$ cat config.mk
export PLATFORM = asap7
export DESIGN_NAME = pointer_basic
export DESIGN_NICKNAME = d
export VERILOG_FILES = /design/src/rtl/pointer_basic.sv
export SDC_FILE = /design/constraint.sdc
export NUM_CORES = 1
export LEC_CHECK = 0
export BUFFER_PORTS_ARGS = -buffer_cell BUFx3_ASAP7_75t_R
export CAP_MARGIN = 30
export CORE_ASPECT_RATIO = 2
export CORE_MARGIN = 2
export CORE_UTILIZATION = 45
export CORNER = TC
export DETAILED_ROUTE_END_ITERATION = 6
export PLACE_DENSITY = 0.65
export SLEW_MARGIN = 40
export SYNTH_ARGS = -nofsm -noshare
export SYNTH_HDL_FRONTEND = slang
export SYNTH_SLANG_ARGS = --single-unit
$ cat constraint.sdc
# times in ps, capacitances in fF
create_clock -name ap_clk -period 450 [get_ports ap_clk]
set_clock_uncertainty 5 [all_clocks]
set_input_delay 22.5 -clock ap_clk [delete_from_list [all_inputs] [get_ports ap_clk]]
set_output_delay 22.5 -clock ap_clk [all_outputs]
set_load 2 [all_outputs]
$ cat src/rtl/pointer_basic.sv
`default_nettype none
// ============================================================================
// Module      : pointer_basic
// Description : Running 32-bit accumulator behind a start/done handshake.
//               Each transaction takes one operand on d_i (vld/ack),
//               adds it to a persistent accumulator, and presents the
//               result on d_o (vld/ack).
//               One-hot FSM: READ -> ACCUMULATE -> WRITE.
// Revision    : 1.0 - initial release
// ============================================================================
module pointer_basic #(
    parameter logic [2:0] ap_ST_fsm_state1 = 3'd1,   // IDLE / READ
    parameter logic [2:0] ap_ST_fsm_state2 = 3'd2,   // ACCUMULATE
    parameter logic [2:0] ap_ST_fsm_state3 = 3'd4    // WRITE
) (
    input  logic        ap_clk,
    input  logic        ap_rst,
    input  logic        ap_start,
    output logic        ap_done,
    output logic        ap_idle,
    output logic        ap_ready,
    input  logic [31:0] d_i,
    input  logic        d_i_ap_vld,
    output logic        d_i_ap_ack,
    output logic [31:0] d_o,
    output logic        d_o_ap_vld,
    input  logic        d_o_ap_ack
);

    logic [2:0]  r_state;
    logic [2:0]  w_state_next;
    logic [31:0] r_acc;
    logic [31:0] r_d_i;

    logic        w_in_read;
    logic        w_in_accum;
    logic        w_in_write;
    logic        w_accept;

    assign w_in_read  = (r_state == ap_ST_fsm_state1);
    assign w_in_accum = (r_state == ap_ST_fsm_state2);
    assign w_in_write = (r_state == ap_ST_fsm_state3);

    // An operand is taken only when a start request and valid data coincide in READ
    assign w_accept   = w_in_read & ap_start & d_i_ap_vld;

    // State register: reset forces READ, aborting any transaction in flight
    always_ff @(posedge ap_clk) begin
        if (ap_rst) begin
            r_state <= ap_ST_fsm_state1;
        end else begin
            r_state <= w_state_next;
        end
    end

    // Next-state logic: ACCUMULATE is always a single cycle
    always_comb begin
        w_state_next = r_state;
        case (r_state)
            ap_ST_fsm_state1: begin
                if (w_accept) begin
                    w_state_next = ap_ST_fsm_state2;
                end
            end
            ap_ST_fsm_state2: begin
                w_state_next = ap_ST_fsm_state3;
            end
            ap_ST_fsm_state3: begin
                if (d_o_ap_ack) begin
                    w_state_next = ap_ST_fsm_state1;
                end
            end
            default: begin
                w_state_next = ap_ST_fsm_state1;
            end
        endcase
    end

    // Handshake outputs decoded from the current state and live inputs
    always_comb begin
        d_i_ap_ack = w_accept;
        ap_idle    = w_in_read & ~ap_start;
        d_o_ap_vld = w_in_write;
        ap_done    = w_in_write & d_o_ap_ack;
        ap_ready   = w_in_write & d_o_ap_ack;
    end

    // Accumulator is always visible; consumers qualify it with d_o_ap_vld
    assign d_o = r_acc;

    // Datapath: capture operand in READ, add it (mod 2^32) in ACCUMULATE
    always_ff @(posedge ap_clk) begin
        if (ap_rst) begin
            r_d_i <= 32'd0;
            r_acc <= 32'd0;
        end else begin
            if (w_accept) begin
                r_d_i <= d_i;
            end
            if (w_in_accum) begin
                r_acc <= r_acc + r_d_i;
            end
        end
    end

endmodule
`default_nettype wire

==> results.yml, run 1 <==
outcome:
  status: "finished clean"
power_and_ir_drop:
  ir_drop_uv: 1630
  p_leak_nw: 87.8
  finalPower_mw: 0.400
  powerDensity_nw_per_um2: 4530
global_route:
  track_usage_pct: 6.86
  first_global_vias: 5593
  grt_pass1_wl_um: 2670
  grt.overflow.total: 0
  grt_max_degree: 67
die:
  die_h_um: 22.4
  std_cell_rows: 67
  start_util_pct: 46.0
  ioPinCount: 74
  die_area_um2: 295
  core_um2: 165
  dieWidth_um: 13.2
job:
  maxCapViolations: 0
yosys:
  yosys.cell_types.count: 36
  synth_area_leaders: "DFFHQNx1 (26%), XOR2x2 (7.0%), OA211x2 (6.9%)"
  ys_warn_count: 1
  synth_top_area_cell: "DFFHQNx1"
  avgSynthCellArea_um2: 0.123
  synthArstFlopShare_pct: 0
  syn_area_um2: 76.0
  syn_nets: 658
  synth-main-ff-cell: "DFFHQNx1"
  yosys.area.top_type_share_pct: 25.7
  synth-seq-area-share_pct: 25.7
  ys_ff_latch: 67
  syn_inst: 620
sta:
  setup_viol: 0
  worst_slack_ps: 31.7
  hold_viol: 0
  slew_viol_final: 0
  fin_crit_sh_pct: 93.0
  clock.fmax_mhz: 2390
  post-route-min-period_ps: 418
  relSlewSlack_pct: 45.1
  tightestPinTransition_ps: 176
  rsz0062_at_grt: "no"
  final.setup.tns_ps: 0
drt:
  routedWlPerCell_um: 1.98
  routed_via_density: 6.57
  wl_m4_um: 91
  antenna_left: 0
  drtPass1Iterations: 3
  route.m3.wl_um: 963
  initialDrtViolationCount: 103
  drt-m2-wl_um: 582
  vias: 5615
  post-route-drc-count: 0
  routed_wl_um: 1690
final_layout:
  drive_gt1_share_pct: 50.6
  ff_latch_area_um2: 19.5
  antenna-diode-count: 0
  final_nets: 754
  multi_input_area_um2: 49.6
  fill_cells: 945
  syn2layout_area_growth_pct: 16.3
cts:
  cts_root_buf: "BUFx4"
  cts_tree: "built"
  clockBufferDepth: 2
  numCtsBuffers: 9
  clk_pin_slew_ps: 25
  clkSinkCount: 67
  htreeDepth: 3
  clock_latency_ps: 65
placed_design:
  preCtsSetupSlack_ps: 32.3
  post-dp-hpwl_um: 1320
  routabilityCongestion: 0.603
  io_buffers: 73
worst_setup_path:
  crit_arrival_ps: 465
  crit_type: "flop to flop"
  crit_path_max_fanout: 5
  required_ps: 496
  critPathLaunchType: "flop"
  cp-end-kind: "flop"
min_path:
  min-delay-path-class: "input pin to flop"
## registers in the layout, indices dropped and copies added, names as in the netlist
register  cells
r_d_i        32
r_state       3
d_o          32
## final timing paths
kind | start | endpoint | slack [ps] | depth (start not counted)
worst max-delay path | r_d_i[0] | d_o[26] | 32 | 11
worst min-delay path | ap_rst | r_state[1] | 3 | 4
worst max register to register | r_d_i[0] | d_o[26] | 32 | 11
worst min register to register | d_o[27] | d_o[27] | 73 | 2
## worst max-delay path, stage by stage (launching register included)
cell and delay, ps:
DFFHQNx1 73, NOR2x1 23, FAx1 29, MAJx2 37, OA211x2 34, OR2x2 28
OA221x2 39, OA211x2 38, OA21x2 28, XNOR2x1 23, OAI21x1 15, AND3x2 31
## Yosys cell counts (3+ instances only)
library cell	n
AND2x2	20
AND3x1	35
AND4x1	8
AND5x1	3
AO21x1	15
AO221x1	3
AOI211x1	3
AOI21x1	7
BUFx2	35
BUFx3	12
BUFx4f	3
BUFx6f	3
DFFHQNx1	67
INVx1	55
MAJx2	23
NAND2x1	51
NAND3x1	5
NOR2x1	12
OA211x2	45
OA21x2	25
OAI21x1	39
OR2x2	31
OR3x1	42
OR4x1	4
XNOR2x1	5
XNOR2x2	24
XOR2x2	33
## metrics by stage
step	hold WS [ps]	util (%)	instance area, um2	instances
2_1_floorplan	14.9	-	76.0	620
3_3_place_gp	39.3	49.9	82.4	779
3_5_place_dp	41.2	49.9	82.4	779
4_1_cts	0.282	53.5	88.3	854
5_1_grt	0.904	53.5	88.4	855
6_report	2.99	53.5	88.4	855
## repair_timing
item                                    CTS  global route
hold endpoints to repair                 33             1
hold buffers                             59             1
endpoints found under the setup margin    0             0
setup buffers                             0             0
resized for setup                         0             0
## power by group
group,switching (mW),leakage [nW],internal [mW]
Sequential,0.0149,14.8,0.186
Clock,0.0677,1.83,0.0533
Combinational,0.0348,71.1,0.0435
## metal layers
| layer | up-vias | share of wire, % | global-route usage, % |
|---|---|---|---|
| M6 | 0 | 0 | 0 |
| M4 | 49 | 5.4 | 1.97 |
| M5 | 0 | 3.3 | 2.16 |
| M3 | 192 | 57 | 16.6 |
| M2 | 3082 | 34 | 12.0 |
| M7 | - | 0 | 0 |
| M1 | 2292 | - | - |
## cells by family after synthesis
| group | Yosys count | synth area share (%) |
|---|---|---|
| AND/OR/NAND/NOR | 215 | 25.8 |
| AO/OA/AOI/OAI | 144 | 22.1 |
| buffers and inverters | 108 | 8.94 |
| flip-flops | 67 | 25.7 |
| XOR/XNOR | 62 | 13.2 |
| adder cells (fa/ha/maj) | 24 | 4.24 |
## area by class of cell
type / instances / area share [%]
multi-input combinational: 445 / 56.2
sequential: 67 / 22.1
timing repair buffer: 138 / 12.7
tap: 134 / 4.42
inverter: 55 / 2.76
clock buffer: 13 / 1.52
clock inverter: 3 / 0.281
## cell usage in the layout, fill, tap and decap left out, types with 20 or more instances in the layout
master,instances
AND2x2,20
AND3x1,35
BUFx2,61
BUFx3,77
DFFHQNx1,67
INVx1,54
MAJx2,23
NAND2x1,51
OA211x2,45
OA21x2,25
OAI21x1,39
OR2x2,31
OR3x1,42
XNOR2x2,24
XOR2x2,33
Note: power is estimated with default switching activity, not from simulation.
==> inputs of run 2 (changes only) <==
SETUP_SLACK_MARGIN = 50.0   (was unset)
==> run 2 against run 1 <==
  * Hold slack gained 0.053 ps
  * Flip-flop and latch count is the same
  * Largest power group unchanged
  * Global-route usage is essentially flat
  * Largest cell class unchanged
  * Total power grew 0.27%
  * Sequential share of layout area shrank 0.37 points
  * Fmax grew 4.7%
  * Register-to-register slack gained 19 ps
  * Highest routed layer unchanged
==> results.yml, run 2 (synthesis results as in run 1) <==
die:
  dieWidth_um: 13.2
  ioPinCount: 74
  start_util_pct: 46.0
  std_cell_rows: 67
  die_area_um2: 295
  core_um2: 165
  die_h_um: 22.4
drt:
  drtPass1Iterations: 4
  route.m3.wl_um: 980
  wl_m4_um: 94
  routed_via_density: 6.63
  vias: 5771
  post-route-drc-count: 0
  routedWlPerCell_um: 1.97
  initialDrtViolationCount: 104
  antenna_left: 0
  routed_wl_um: 1720
  drt-m2-wl_um: 581
outcome:
  status: "finished clean"
final_layout:
  final_common_cell: "BUFx3"
  ff_latch_area_um2: 19.5
  syn2layout_area_growth_pct: 18.3
  layout_common_cells: "BUFx3 (93), DFFHQNx1 (67), BUFx2 (61)"
  multi_input_area_um2: 49.7
  finalInstanceArea_um2: 89.8
  final_nets: 770
  antenna-diode-count: 0
  fill_cells: 937
  drive_gt1_share_pct: 52.0
global_route:
  first_global_vias: 5642
  track_usage_pct: 6.90
  grt_max_degree: 67
  grt_pass1_wl_um: 2680
  grt.overflow.total: 0
cts:
  clkSinkCount: 67
  numCtsBuffers: 9
  cts_root_buf: "BUFx4"
  clock_latency_ps: 65
  cts_tree: "built"
  htreeDepth: 3
  clockBufferDepth: 2
  clk_pin_slew_ps: 25
sta:
  rsz0062_at_grt: "yes"
  hold_viol: 0
  relSlewSlack_pct: 45.6
  fin_crit_sh_pct: 88.7
  post-route-min-period_ps: 399
  setup_viol: 0
  final.setup.tns_ps: 0
  clock.fmax_mhz: 2500
  tightestPinTransition_ps: 174
  slew_viol_final: 0
  worst_slack_ps: 50.6
min_path:
  min-delay-path-class: "input pin to flop"
worst_setup_path:
  critPathLaunchType: "flop"
  crit_arrival_ps: 446
  required_ps: 496
  crit_path_max_fanout: 4
  cp-end-kind: "flop"
  crit_type: "flop to flop"
placed_design:
  preCtsSetupSlack_ps: 32.3
  io_buffers: 73
  routabilityCongestion: 0.603
  post-dp-hpwl_um: 1320
  placedInstanceArea_um2: 82.4
power_and_ir_drop:
  ir_drop_uv: 1620
  powerDensity_nw_per_um2: 4470
  p_leak_nw: 91.1
  finalPower_mw: 0.401
job:
  maxCapViolations: 0
==> run 2: cell types whose count changed in the layout (fill, tap and decap cells not counted) <==
cell | previous run | this run
BUFx3 | 77 | 93
AND2x4 | 1 | 2
INVx1 | 54 | 52
INVx2 | 0 | 2
AND2x2 | 20 | 19
==> run 2: repair_timing <==
| item | 4_1_cts | 5_1_grt |
|---|---|---|
| setup endpoints to repair | 3 | 4 |
| gates cloned | 0 | 0 |
| endpoints found under the hold margin | 33 | 1 |
| hold buffers | 59 | 1 |
| resized for setup | 1 | 2 |
| pin swaps | 1 | 11 |
| setup buffers | 5 | 11 |
==> run 2: final timing paths <==
check	start	end	slack [ps]	depth (start not counted)
min reg2reg	d_o[27]	d_o[27]	73	2
max	d_o[0]	d_o[26]	51	11
min	ap_rst	r_state[1]	3	4
max reg2reg	d_o[0]	d_o[26]	51	11
==> run 2: per-layer routing <==
metal	share of wire (%)	GRT usage, %
M2	34	12.0
M3	57	16.7
M4	5.5	1.97
M5	3.5	2.24
M6	0	0
M7	0	0
==> run 2: metrics by stage <==
stage / utilization, % / instances / hold WS, ps
after floorplan: - / 620 / 14.9
after global placement: 49.9 / 779 / 39.3
after detailed placement: 49.9 / 779 / 41.2
after CTS: 53.7 / 859 / 0.282
after global routing: 54.4 / 871 / 0.904
final: 54.4 / 871 / 3.04
==> run 2: final cells by class <==
cell class | instances | area share (%)
inverters | 55 | 2.74
flip-flops and latches | 67 | 21.7
clock inverters | 3 | 0.276
repair buffers | 154 | 14.1
clock buffers | 13 | 1.49
multi-input cells | 445 | 55.3
well taps | 134 | 4.35
==> run 2: worst max-delay path, stage by stage (launching register included) <==
cell      delay, ps
DFFHQNx1         60
NOR2x1           21
FAx1             28
MAJx2            39
OA211x2          34
OR2x2            27
OA221x2          37
OA211x2          37
OA21x2           27
XNOR2x1          23
OAI21x1          15
AND3x2           31
==> run 2: power by group <==
| part | internal (mW) | total (mW) | switching (mW) |
|---|---|---|---|
| sequential | 0.186 | 0.201 | 0.0147 |
| combinational | 0.0444 | 0.0800 | 0.0355 |
| clock | 0.0533 | 0.121 | 0.0675 |
==> inputs of run 3 (changes only) <==
ABC_AREA = 1   (was unset)
==> run 3 against run 2 <==
  * Critical path type unchanged
  * Combinational power rose by 16%
  * Core utilization rose by 1.2 points
  * First-iteration DRC count fell by 75%
  * Flip-flop and latch count did not move
  * Clock-buffer cell count did not move
  * Critical endpoint is now d_o[20]
  * Die area rose by 0.13%
  * Critical path depth fell by 1
==> results.yml, run 3 <==
job:
  maxCapViolations: 0
sta:
  setup_viol: 0
  clock.fmax_mhz: 3210
  final.setup.tns_ps: 0
  fin_crit_sh_pct: 69.2
  relSlewSlack_pct: 44.9
  rsz0062_at_grt: "no"
  hold_viol: 0
  tightestPinTransition_ps: 176
  post-route-min-period_ps: 311
  worst_slack_ps: 139
  slew_viol_final: 0
final_layout:
  finalInstanceArea_um2: 91.8
  antenna-diode-count: 0
  final_nets: 815
  syn2layout_area_growth_pct: 20.6
  drive_gt1_share_pct: 38.5
  layout_common_cells: "NAND2x1 (103), BUFx3 (77), INVx1 (71), AOI21x1 (71), BUFx2 (71)"
  finalNonFillerCells: 914
  final_common_cell: "NAND2x1"
power_and_ir_drop:
  p_leak_nw: 85.8
  finalPower_mw: 0.419
  p_int_mw: 0.299
  p_sw_share_pct: 28.7
  switching_power_mw: 0.120
  p_seq_share_pct: 48.3
  combPwrFrac_pct: 22.2
  powerDensity_nw_per_um2: 4570
  pwr-share-clk_pct: 29.4
  ir_drop_uv: 1310
global_route:
  first_global_vias: 5810
  grt_pass1_wl_um: 2810
  grt.overflow.total: 0
  grt_max_degree: 51
  track_usage_pct: 7.28
drt:
  drtPass1Iterations: 2
  routed_wl_um: 1740
  routedWlPerCell_um: 1.91
  drt-m2-wl_um: 544
  wl_m4_um: 85
  initialDrtViolationCount: 26
  post-route-drc-count: 0
  routed_via_density: 6.28
  maxUsedRoutingLayer: "M5"
  antenna_left: 0
  route.m3.wl_um: 1040
  vias: 5740
worst_setup_path:
  r2r-end: "d_o[20]"
  rr_startpoint: "d_o[1]"
  regToRegSetupSlack_ps: 139
  startpoint: "d_o[1]"
  critPathLaunchType: "flop"
  crit_type: "flop to flop"
  reg2reg_depth: 10
  endpoint: "d_o[20]"
  crit_path_max_fanout: 4
  crit_arrival_ps: 355
  cp-end-kind: "flop"
  required_ps: 494
yosys:
  ys_warn_count: 1
  synth-seq-area-share_pct: 25.7
  yosys-top-cells-count: "NAND2x1 (103), AOI21x1 (71), INVx1 (71)"
  synthArstFlopShare_pct: 0
  synth-main-ff-cell: "DFFHQNx1"
  syn_area_um2: 76.1
  synth_top_area_cell: "DFFHQNx1"
  yosys.cell_types.count: 27
  syn_inst: 641
  ys_ff_latch: 67
  synth_most_common_cell: "NAND2x1"
  yosys.area.top_type_share_pct: 25.7
  synth_area_leaders: "DFFHQNx1 (26%), NAND2x1 (12%), AOI21x1 (11%)"
  syn_nets: 679
  avgSynthCellArea_um2: 0.119
cts:
  postCtsSetupRepairBufs: 0
  clockBufferDepth: 2
  cts_root_buf: "BUFx4"
  clkSinkCount: 67
  numCtsBuffers: 9
  htreeDepth: 3
  clock_latency_ps: 64
  clk_pin_slew_ps: 21
  cts_tree: "built"
placed_design:
  io_buffers: 73
  routabilityCongestion: 0.561
  preCtsSetupSlack_ps: 135
  dp_cells: 830
  post-dp-hpwl_um: 1410
  placedInstanceArea_um2: 85.1
die:
  die_area_um2: 295
  std_cell_rows: 67
  start_util_pct: 46.1
  die_h_um: 22.4
  dieWidth_um: 13.2
  ioPinCount: 74
  core_um2: 165
min_path:
  min-delay-path-class: "input pin to flop"
outcome:
  status: "finished clean"
-- run 3: worst max-delay path, stage by stage (launching register included) --
cell	delay [ps]
DFFHQNx1	69
INVx1	25
FAx1	26
INVx1	20
NAND2x1	18
AOI21x1	22
NAND2x1	20
AOI21x1	28
AOI21x1	19
XOR2x2	30
AOI21x1	11
-- run 3: stage by stage --
| step | utilization (%) | hold WS [ps] |
|---|---|---|
| finish | 55.6 | 5.08 |
| global route | 55.6 | 1.52 |
| CTS | 55.6 | 2.18 |
| detailed placement | 51.5 | 44.8 |
| global placement | 51.5 | 44.5 |
| floorplan | - | 28.3 |
-- run 3: timing repair --
| item | in CTS | in global routing |
|---|---|---|
| hold endpoints to repair | 50 | 0 |
| resized for setup | 0 | 0 |
| hold buffers | 70 | 0 |
-- run 3: final cells by class --
type / count / area, um2
clock inverter: 1 / 0.0729
clock buffer: 13 / 1.52
timing repair buffer: 147 / 11.8
tap: 134 / 3.91
fill: 966 / 73.3
inverter: 72 / 3.16
sequential: 67 / 19.5
multi-input combinational: 480 / 51.7
-- run 3: power by group through the flow --
stage / sequential (mW) / combinational [mW] / clock [mW]
floorplan: 0.208 / 0.0675 / 0
global placement: 0.210 / 0.0818 / 0
detailed placement: 0.210 / 0.0822 / 0
CTS: 0.203 / 0.0933 / 0.125
global route: 0.204 / 0.0976 / 0.130
finish: 0.203 / 0.0932 / 0.123
-- run 3: metal layers --
| metal | vias to the layer above | track usage (%) |
|---|---|---|
| M7 | - | 0 |
| M6 | 0 | 0 |
| M5 | 0 | 2.51 |
| M4 | 63 | 1.85 |
| M3 | 188 | 18.1 |
| M2 | 3119 | 12.1 |
| M1 | 2370 | - |
-- run 3: kinds of logic after synthesis --
kind of cell | share of synthesized area, %
AO/OA/AOI/OAI | 33.7
AND/OR/NAND/NOR | 24.1
buffers and inverters | 6.34
flip-flops | 25.7
XOR/XNOR | 9.92
adder cells (fa/ha/maj) | 0.268
-- run 3: how the worst min path moves through the flow --
| stage | startpoint | endpoint | slack (ps) | depth (start not counted) |
|---|---|---|---|---|
| finish | ap_start | r_state[1] | 5 | 3 |
| global route | ap_start | r_state[1] | 2 | 3 |
| CTS | ap_start | r_state[1] | 2 | 3 |
| detailed placement | d_i[0] | r_d_i[0] | 45 | 2 |
| global placement | d_i[0] | r_d_i[0] | 45 | 2 |
| floorplan | d_i[0] | r_d_i[0] | 28 | 1 |
